[src/rtl/step_pulse_gen.sv]
// step_pulse_gen: turns two raw push buttons into single-cycle up/down step
// pulses. Each button is synchronised and debounced; a press gives one pulse
// immediately, then auto-repeat pulses while the button stays held. Pressing
// both buttons locks the outputs until both are released.
module step_pulse_gen #(
    parameter int DEB_CYCLES    = 16,
    parameter int HOLD_CYCLES   = 64,
    parameter int REPEAT_CYCLES = 16
) (
    input  logic clk,
    input  logic rst,
    input  logic btn_up,
    input  logic btn_dn,
    output logic inc,
    output logic dec,
    output logic ena,
    output logic up_lvl,
    output logic dn_lvl
);

    // Debounce counter only needs to reach DEB_CYCLES-1.
    localparam int DW   = $clog2(DEB_CYCLES) + 1;
    // One timer serves both the hold delay and the repeat interval.
    localparam int MAXC = (HOLD_CYCLES > REPEAT_CYCLES) ? HOLD_CYCLES : REPEAT_CYCLES;
    localparam int TW   = $clog2(MAXC) + 1;

    localparam logic [DW-1:0] DEB_LAST  = DW'(DEB_CYCLES - 1);
    localparam logic [DW-1:0] DEB_ONE   = DW'(1);
    localparam logic [TW-1:0] HOLD_LOAD = TW'(HOLD_CYCLES - 1);
    localparam logic [TW-1:0] REP_LOAD  = TW'(REPEAT_CYCLES - 1);
    localparam logic [TW-1:0] T_ONE     = TW'(1);

    // Index 0 = up button, index 1 = down button.
    logic [1:0] btn_raw;
    logic [1:0] lvl;
    logic [1:0] press;

    assign btn_raw = {btn_dn, btn_up};

    generate
        for (genvar gi = 0; gi < 2; gi++) begin : g_btn
            logic          sync1_reg;
            logic          sync2_reg;
            logic          lvl_reg;
            logic          lvl_prev_reg;
            logic [DW-1:0] cnt_reg;

            // Two-flop synchroniser for the asynchronous button input.
            always_ff @(posedge clk) begin
                if (rst) begin
                    sync1_reg <= 1'b0;
                    sync2_reg <= 1'b0;
                end else begin
                    sync1_reg <= btn_raw[gi];
                    sync2_reg <= sync1_reg;
                end
            end

            // Accept a new level only after DEB_CYCLES consecutive differing samples;
            // any sample agreeing with the current level restarts the count.
            always_ff @(posedge clk) begin
                if (rst) begin
                    cnt_reg <= '0;
                    lvl_reg <= 1'b0;
                end else if (sync2_reg == lvl_reg) begin
                    cnt_reg <= '0;
                end else if (cnt_reg == DEB_LAST) begin
                    lvl_reg <= sync2_reg;
                    cnt_reg <= '0;
                end else begin
                    cnt_reg <= cnt_reg + DEB_ONE;
                end
            end

            // Previous debounced level, used to detect the 0->1 press event.
            always_ff @(posedge clk) begin
                if (rst) begin
                    lvl_prev_reg <= 1'b0;
                end else begin
                    lvl_prev_reg <= lvl_reg;
                end
            end

            assign lvl[gi]   = lvl_reg;
            assign press[gi] = lvl_reg & ~lvl_prev_reg;
        end
    endgenerate

    typedef enum logic [1:0] {
        IDLE,
        HOLD,
        REPEAT,
        LOCK
    } state_t;

    state_t        state_reg, state_next;
    logic [TW-1:0] timer_reg, timer_next;
    logic          dir_reg, dir_next;      // 1 = up, 0 = down; fixed for the whole press
    logic          pulse_up_next, pulse_dn_next;
    logic          inc_reg, dec_reg, ena_reg;
    logic          act_lvl, oth_lvl;

    // Level of the button that started the press, and of the other one.
    assign act_lvl = dir_reg ? lvl[0] : lvl[1];
    assign oth_lvl = dir_reg ? lvl[1] : lvl[0];

    // Next-state and pulse decode; release and the other button win over timer expiry.
    always_comb begin
        state_next    = state_reg;
        timer_next    = timer_reg;
        dir_next      = dir_reg;
        pulse_up_next = 1'b0;
        pulse_dn_next = 1'b0;
        case (state_reg)
            IDLE: begin
                if (press[0] && !press[1] && !lvl[1]) begin
                    pulse_up_next = 1'b1;
                    dir_next      = 1'b1;
                    timer_next    = HOLD_LOAD;
                    state_next    = HOLD;
                end else if (press[1] && !press[0] && !lvl[0]) begin
                    pulse_dn_next = 1'b1;
                    dir_next      = 1'b0;
                    timer_next    = HOLD_LOAD;
                    state_next    = HOLD;
                end else if (press != 2'b00) begin
                    // Simultaneous press, or press while the other is already held.
                    state_next = LOCK;
                end
            end
            HOLD, REPEAT: begin
                if (!act_lvl) begin
                    state_next = IDLE;
                end else if (oth_lvl) begin
                    state_next = LOCK;
                end else if (timer_reg == '0) begin
                    pulse_up_next = dir_reg;
                    pulse_dn_next = ~dir_reg;
                    timer_next    = REP_LOAD;
                    state_next    = REPEAT;
                end else begin
                    timer_next = timer_reg - T_ONE;
                end
            end
            LOCK: begin
                if (!lvl[0] && !lvl[1]) begin
                    state_next = IDLE;
                end
            end
            default: begin
                state_next = IDLE;
            end
        endcase
    end

    // State, timer, direction and registered step outputs.
    always_ff @(posedge clk) begin
        if (rst) begin
            state_reg <= IDLE;
            timer_reg <= '0;
            dir_reg   <= 1'b0;
            inc_reg   <= 1'b0;
            dec_reg   <= 1'b0;
            ena_reg   <= 1'b0;
        end else begin
            state_reg <= state_next;
            timer_reg <= timer_next;
            dir_reg   <= dir_next;
            inc_reg   <= pulse_up_next;
            dec_reg   <= pulse_dn_next;
            ena_reg   <= pulse_up_next | pulse_dn_next;
        end
    end

    assign inc    = inc_reg;
    assign dec    = dec_reg;
    assign ena    = ena_reg;
    assign up_lvl = lvl[0];
    assign dn_lvl = lvl[1];

endmodule
[config.mk]
export PLATFORM = ihp-sg13g2
export DESIGN_NAME = step_pulse_gen
export DESIGN_NICKNAME = d
export VERILOG_FILES = /design/src/rtl/step_pulse_gen.sv
export SDC_FILE = /design/constraint.sdc
export NUM_CORES = 1
export LEC_CHECK = 0
export BUFFER_PORTS_ARGS = -buffer_cell sg13g2_buf_2
export CORE_ASPECT_RATIO = 1.1
export CORE_MARGIN = 22
export CORE_UTILIZATION = 40
export DETAILED_ROUTE_END_ITERATION = 6
export MAX_ROUTING_LAYER = Metal4
export RECOVER_POWER = 100
export SLEW_MARGIN = 5
export SYNTH_ARGS = -nofsm -noshare
export SYNTH_HDL_FRONTEND = slang
export SYNTH_SLANG_ARGS = --single-unit
export TNS_END_PERCENT = 1
[constraint.sdc]
create_clock -name clk -period 2.33 [get_ports clk]
set_input_delay 0.5825 -clock clk [delete_from_list [all_inputs] [get_ports clk]]
set_output_delay 0.5825 -clock clk [all_outputs]
set_load 0.1 [all_outputs]
; ---- Yosys cells after proc, flatten, opt, wreduce, memory -nomap -nowiden
; Cells that the tools add are included.
[word_totals]
reg_bits = 31
latchBits = 0
mem_bits_rw = 0
rom_bits = 0
out_inout_bits = 5
n_memories = 0
[classes]
add_sub_neg = 3
multipliers = 0
div_mod_pow = 0
magnitude_cmp = 0
n_eq_ne = 13
shift = 0
muxes = 29
bitwise = 8
n_reduce_logical = 22
[op_table]
columns = operator, count
row1 = 7-bit two-way mux, 5
row2 = 2-bit two-way mux, 7
row3 = 7-bit case mux with 2 select lines, 1
row4 = 1-bit two-way mux, 13
row5 = "5-bit by 1-bit adder with 5-bit output, second input constant", 2
row6 = "5-bit by 4-bit equality test with 1-bit output, second input constant", 2
row7 = "4-bit inequality test, second input constant", 2
row8 = 7-bit zero test, 1
row9 = "7-bit by 1-bit subtractor with 7-bit output, second input constant", 1
row10 = "2-bit inequality test, second input constant", 3
row11 = 2-bit case mux with 3 select lines, 1
row12 = 2-bit AND reduction, 3
row13 = 2-bit nonzero test, 3
row14 = 3-bit OR reduction, 2
row15 = 1-bit logical AND, 5
row16 = 1-bit inverter, 5
row17 = "2-bit equality test, second input constant", 2
row18 = 1-bit zero test, 4
row19 = 1-bit case mux with 2 select lines, 2
row20 = 4-bit AND reduction, 1
row21 = "3-bit inequality test, second input constant", 1
row22 = 3-bit AND reduction, 1
row23 = 1-bit bitwise AND, 2
row24 = 1-bit equality test, 2
row25 = other kinds (4), 4

; ---- Longest topological paths before layout
; Gate-level depths: netlist (run 1).
[logic_depth]
word_depth = 9
depth_mapped = 7

; ---- Worst setup path before layout (run 1)
; No wires, ideal clock.
[synth_path]
path_kind = register to register
startpoint = register g_btn[1].lvl_reg (netlist: dn_lvl)
endpoint = register timer_reg[2]
arrival_ns = 1.240
setup_slack_ns = 0.950
stages_incl_launch_ff = 8
path_cell_list = dfrbpq_1 buf_2 nor2_1 mux2_2 a22oi_1 buf_4 o21ai_1 a221oi_1
[synth_via]
elab_chain_cells = 6
[synth_rtl]
columns = element, line
row1 = start: declaration, 44  ; logic lvl_reg;
row2 = start signal: assignment, 68  ; lvl_reg <= sync2_reg;
row3 = 1-bit bitwise AND, 85  ; assign press[gi] = lvl_reg & ~lvl_prev_reg;
row4 = 1-bit zero test, 116  ; if (press[0] && !press[1] && !lvl[1]) begin
row5 = 1-bit logical AND (2 in series), 116
row6 = 3-bit inequality test (no source line) or 7-bit two-way mux (tied branches), --
row7 = 4-bit AND reduction (no source line) or 7-bit case mux with 2 select lines (tied branches), --
row8 = end signal: assignment, 167  ; timer_reg <= timer_next;
row9 = end: declaration, 97  ; logic [TW-1:0] timer_reg, timer_next;
; Parallel ways exist; a longest one is shown, timed or not.
; A chain may end at the register's enable or synchronous reset.

; ---- Final worst setup path (run 1)
[layout_path]
startpoint = register g_btn[1].lvl_reg (netlist: dn_lvl)
endpoint = output dn_lvl
[layout_rtl]
columns = element, line
row1 = end: declaration, 18  ; output logic dn_lvl
; No word-level cell between the ends.

==> summary.md, run 1 <==
| Metric | Value |
|---|---|
| Outcome | `complete, no violations` |
| All-Layer GR Usage | `around 5%` |
| WHS Endpoint | `g_btn[0].sync2_reg` |
| Crit path DAT | `approximately 1.0 ns` |
| Seq cells post-synth | `31` |
| Final hold slack | `0.258 ns` |
| Hold buffer count at cts | `0` |
| Reg2Reg Depth | `6` |
| Max-fanout violation count | `0` |
| Fraction of layout cells with a size suffix above 1 | `6.22%` |
| # IOs | `9` |
| Final global-route overflow total | `0` |
| Post-Route WL | `about 3700 um` |
| Worst Path Buf+Inv | `2` |
| Diode count | `0` |
| Detailed placement HPWL | `2800 um` |
| Vias per cell | `5.24` |
| WL Metal3 | `approximately 1400 um` |
| Most frequent cell on the critical path | `buf_1` |
| Syn Inst Count | `163` |
| Reg2Reg Launch Point | `dn_lvl` |
| Detail Route Antenna Nets | `0` |
| Max Cap Viol | `0` |
| Post-cts resize count | `0` |
| Initial DRC count | `61` |
| Initial antenna violation count | `0` |
| Yosys cell types | `29` |
| Pwr dens | `316 nW/um^2` |
| N_taps | `0` |
| Part of the cycle the worst path needs | `between 60 and 70%` |
| Area growth from synthesis to layout | `9.84%` |
| First-pass GRT wire length | `6320 um` |
| Setup TNS | `0 ns` |
| Routed Metal4 length | `around 49 um` |
| Hold Crit Class | `reg -> reg` |
| FILL cells | `roughly 430` |
| Final instance area | `between 3000 and 4000 sq um` |
| Register area | `1520 sq um` |
| Crit Path Max Fanout | `8` |
| Min setup slack post-route | `around 0.72 ns` |
| Worst-path clk slew | `approximately 0.040 ns` |
| Critical path type | `reg -> out` |
| Die footprint | `between 15000 and 20000 sq um` |
| Clock Tree Buf Depth | `2` |
| Final Power | `roughly 0.0010 W` |
| Maximum clock rate | `just over 600 MHz` |
| Area of the core | `7010 sq um` |
| Remaining DRCs | `0` |
| WP depth | `2` |
| Mapped Avg Cell Area | `between 15 and 20 sq um` |
| CP Capture Type | `output port` |
| Metal2 WL | `between 2000 and 2500 um` |
| Die X | `125 um` |
| Synth Warn # | `1` |
| Placed Area | `just over 3000 sq um` |
| Sink Count | `31` |
| Setup violators final | `0` |
| R2r endpoint | `timer_reg[1]` |
| Slew margin rel. | `between 80 and 90%` |
| Chip height | `133 um` |
| Period minus WS final | `1.61 ns` |
| Peak VDD IR | `3.92 mV` |
| Setup WS pre-CTS | `between 0.9 and 1 ns` |
| CP delay by family, top | `buffers and inverters` |
| Final Slew Violations | `0` |
| Vias in the first global route | `approximately 1.1k` |
| Buffers on Ports | `8` |
| CTS H-tree lvls | `3` |
| Nets | `about 210` |
| Clock latency on the worst-skew pair | `around 0.21 ns` |
| Netlist area before placement | `approximately 2900 sq um` |
| Post-CTS Setup Bufs | `0` |
| Seq/Total Area, Yosys | `52.8%` |
| Crit path cell chain | `buf_1 > buf_1` |
| Worst Tran Pin Value | `0.429 ns` |
| LEAKAGE | `250 nW` |
| Start point of the worst hold path | `g_btn[0].sync1_reg` |
| Final Hold Viols | `0` |
| Row Count | `23` |
| CTS tree | `done` |
| Starting Density | `between 40% and 50%` |
| Required @ worst endpoint | `between 1.5 and 2 ns` |
| Max reg flops | `10` |
| Slowest CP cell | `buf_1` |
| Area of the multi-input gates | `~1100 sq um` |
| Hold depth | `1` |
| Largest net degree at the start of global routing | `9` |
| R2r setup slk | `0.95 ns` |
| CTS buffer count | `9` |
| CTS Root Cell | `buf_4` |
| Routability congestion estimate | `between 0.5 and 0.6` |
| Startpoint types | `flop` |
| Via count | `between 1k and 1.5k` |
| CP max stage delay | `approximately 0.38 ns` |
| Crit path from | `dn_lvl` |
| RSZ-0062 raised after global routing | `no` |
| Pre-Repair DR Iteration Count | `4` |
| Clock Skews | `0.00282 ns` |
| WL/cell | `between 15 and 20 um` |
how the worst max path moves through the flow:
stage | end | slack (ns)
detailed placement | timer_reg[1] | 0.96
floorplan | timer_reg[2] | 0.95
global route | dn_lvl | 0.64
finish | dn_lvl | 0.72
global placement | timer_reg[1] | 1.00
CTS | dn_lvl | 0.82
cell type report:
class	instances	share of cell area (%)
clock buffer	9	4.14
clock inverter	1	0.172
inverter	8	1.38
multi-input combinational	115	35.8
sequential	31	48.1
tie	31	7.12
timing repair buffer	14	3.33
cell usage in the layout (no fill, tap or decap):
cell	n
a221oi_1	5
mux2_2	2
mux2_1	1
xor2_1	7
buf_1	12
buf_2	2
nand2b_1	7
and2_1	3
nor2b_1	8
nand3_1	4
a22oi_1	3
nor2_1	23
o21ai_1	11
dfrbpq_1	31
nor3_1	5
nor4_1	2
inv_1	9
buf_4	9
xnor2_1	3
tiehi	31
a21oi_1	9
nand3b_1	3
nand2_1	10
nand4_1	2
or3_1	1
or2_1	4
a21o_1	2
per-layer routing:
| metal | share of wire [%] | vias to the layer above | track usage [%] |
|---|---|---|---|
| Metal1 | - | 636 | - |
| Metal2 | 60 | 448 | 9.52 |
| Metal3 | 39 | 12 | 5.26 |
| Metal4 | 1.3 | 0 | 0 |
| Metal5 | 0 | - | - |
Yosys cell counts:
cell	instances	area [sq um]
buf_2	1	9.07
nor3_1	5	45.4
inv_1	8	43.5
a22oi_1	3	32.5
or3_1	1	12.7
a221oi_1	5	72.6
or2_1	4	36.3
dfrbpq_1	31	1520
and2_1	3	27.2
nand2_1	10	72.6
buf_4	1	14.5
buf_8	3	70.8
tiehi	1	7.26
nand4_1	2	21.8
mux2_2	2	39.9
a21oi_1	9	81.6
nor4_2	2	43.5
xor2_1	7	102
nand3b_1	3	38.1
nand2b_1	7	63.5
a21o_1	2	25.4
nor2b_1	8	72.6
o21ai_1	11	99.8
xnor2_1	3	43.5
nand3_1	4	36.3
nor2_1	23	167
mux2_1	1	18.1
buf_1	2	14.5
buf_16	1	45.4
cell families (layout without fill, tap and decap cells):
kind of cell,Yosys count,in the layout,share of synthesized area (%)
compound gates,30,30,10.8
xor+xnor,10,10,5.05
simple gates,72,72,22.1
buf+inv,16,32,6.88
other cells,1,31,0.252
flops,31,31,52.8
mux,3,3,2.02
through the flow:
| step | util (%) | std cells |
|---|---|---|
| 6_report | 45.1 | 209 |
| 5_1_grt | 45.1 | 209 |
| 4_1_cts | 45.5 | 209 |
| 3_5_place_dp | 43.6 | 199 |
| 3_3_place_gp | 43.6 | 199 |
| 2_1_floorplan | - | 193 |
power breakdown:
group          switching (W)   total, W  internal, W
clock               0.000115   0.000257     0.000142
combinational      0.0000104  0.0000150   0.00000455
sequential        0.00000155   0.000725     0.000724
No activity file was read; power rests on OpenSTA's default activity.
==> inputs of run 2 (changes only) <==
clock period = 1.5 ns   (was 2.33 ns; I/O delays follow)
==> summary.md, run 2 (same netlist as run 1, synthesis figures left out) <==
| Metric | Value |
|---|---|
| CP Capture Type | `output port` |
| Clock Skews | `between 0.006 and 0.007 ns` |
| Diode count | `0` |
| Required @ worst endpoint | `~1.1 ns` |
| Outcome | `complete, no violations` |
| Hold Crit Class | `reg -> reg` |
| Initial antenna violation count | `0` |
| Worst-path clk slew | `0.04 ns` |
| Starting Density | `roughly 41%` |
| Largest net degree at the start of global routing | `9` |
| Hold buffer count at cts | `0` |
| Setup violators final | `0` |
| WL/cell | `between 15 and 20 um` |
| CTS buffer count | `9` |
| Post-CTS Setup Bufs | `0` |
| Sink Count | `31` |
| CTS Root Cell | `buf_4` |
| Area growth from synthesis to layout | `10.6%` |
| R2r setup slk | `a little under 0.3 ns` |
| Clock Tree Buf Depth | `2` |
| Final Slew Violations | `0` |
| Post-Route WL | `3640 um` |
| Post-cts resize count | `0` |
| Die footprint | `16600 sq um` |
| LEAKAGE | `about 250 nW` |
| Nets | `roughly 220` |
| Crit path DAT | `a little over 0.9 ns` |
| Vias in the first global route | `around 1.2k` |
| Pwr dens | `slightly below 500 nW/um^2` |
| Crit Path Max Fanout | `6` |
| Slew margin rel. | `a little over 80%` |
| Clock latency on the worst-skew pair | `about 0.22 ns` |
| Maximum clock rate | `around 770 MHz` |
| Area of the core | `about 7000 sq um` |
| Final hold slack | `about 0.26 ns` |
| Via count | `approximately 1.1k` |
| Detail Route Antenna Nets | `0` |
| CTS tree | `done` |
| CTS H-tree lvls | `3` |
| Vias per cell | `~5.2` |
| Worst Tran Pin Value | `0.425 ns` |
| Critical path type | `reg -> out` |
| Min setup slack post-route | `between 0.15 and 0.2 ns` |
| Final Hold Viols | `0` |
| Part of the cycle the worst path needs | `87.1%` |
| Remaining DRCs | `0` |
| N_taps | `0` |
| Period minus WS final | `approximately 1.3 ns` |
| Commonest non-fill, non-tap cells in the layout | `dfrbpq_1 (31), tiehi (31), nor2_1 (23)` |
| Die X | `125 um` |
| Max Cap Viol | `0` |
| Fraction of layout cells with a size suffix above 1 | `6.13%` |
| Startpoint types | `flop` |
| Routability congestion estimate | `between 0.5 and 0.6` |
| Peak VDD IR | `around 5.5 mV` |
| Pre-Repair DR Iteration Count | `4` |
| All-Layer GR Usage | `4.80%` |
| Chip height | `~130 um` |
| Final Power | `0.00156 W` |
| Max-fanout violation count | `0` |
| Row Count | `23` |
| Setup WS pre-CTS | `approximately 0.3 ns` |
| RSZ-0062 raised after global routing | `no` |
| First-pass GRT wire length | `around 6300 um` |
| Max reg flops | `10` |
| Setup TNS | `0 ns` |
| Final global-route overflow total | `0` |
| Buffers on Ports | `8` |
| Detailed placement HPWL | `around 2700 um` |
| # IOs | `9` |
| Initial DRC count | `42` |
## run 2: report_power, final
part / total, W / switching [W] / internal (W)
registers: 0.00113 / 0.00000217 / 0.00112
logic: 0.0000236 / 0.0000161 / 0.00000746
clock network: 0.000409 / 0.000188 / 0.000221
## run 2: layout make-up
type | instances | area, sq um
Timing Repair Buffer | 17 | 127
Clock buffer | 9 | 131
Clock inverter | 1 | 5.44
Multi-Input combinational cell | 115 | 1130
Sequential cell | 31 | 1520
Tie cell | 31 | 225
Fill cell | 430 | 3830
Inverter | 8 | 43.5
## run 2: metrics by stage
step	cells	cell area, sq um	utilization [%]
global route	212	3180	45.4
floorplan	193	3090	-
finish	212	3180	45.4
CTS	212	3210	45.8
detailed placement	202	3080	43.9
global placement	202	3080	43.9
## run 2: path summary, 6_finish.rpt
kind / depth (start not counted) / to / start
worst max-delay path: 2 / dn_lvl / dn_lvl
worst min-delay path: 1 / g_btn[0].sync2_reg / g_btn[0].sync1_reg
worst max register to register: 5 / ena / timer_reg[0]
worst min register to register: 1 / g_btn[0].sync2_reg / g_btn[0].sync1_reg
## run 2: critical path, stage by stage, from the launching register on
cell and delay [ns]:
dfrbpq_1 0.22, buf_1 0.13, buf_1 0.36
## run 2: layer usage
metal | wire [um] | track usage, % | vias to the layer above
Metal1 | - | - | 641
Metal2 | 2160 | 9.29 | 443
Metal3 | 1440 | 5.04 | 10
Metal4 | 45 | 0 | 0
Metal5 | 0 | - | -
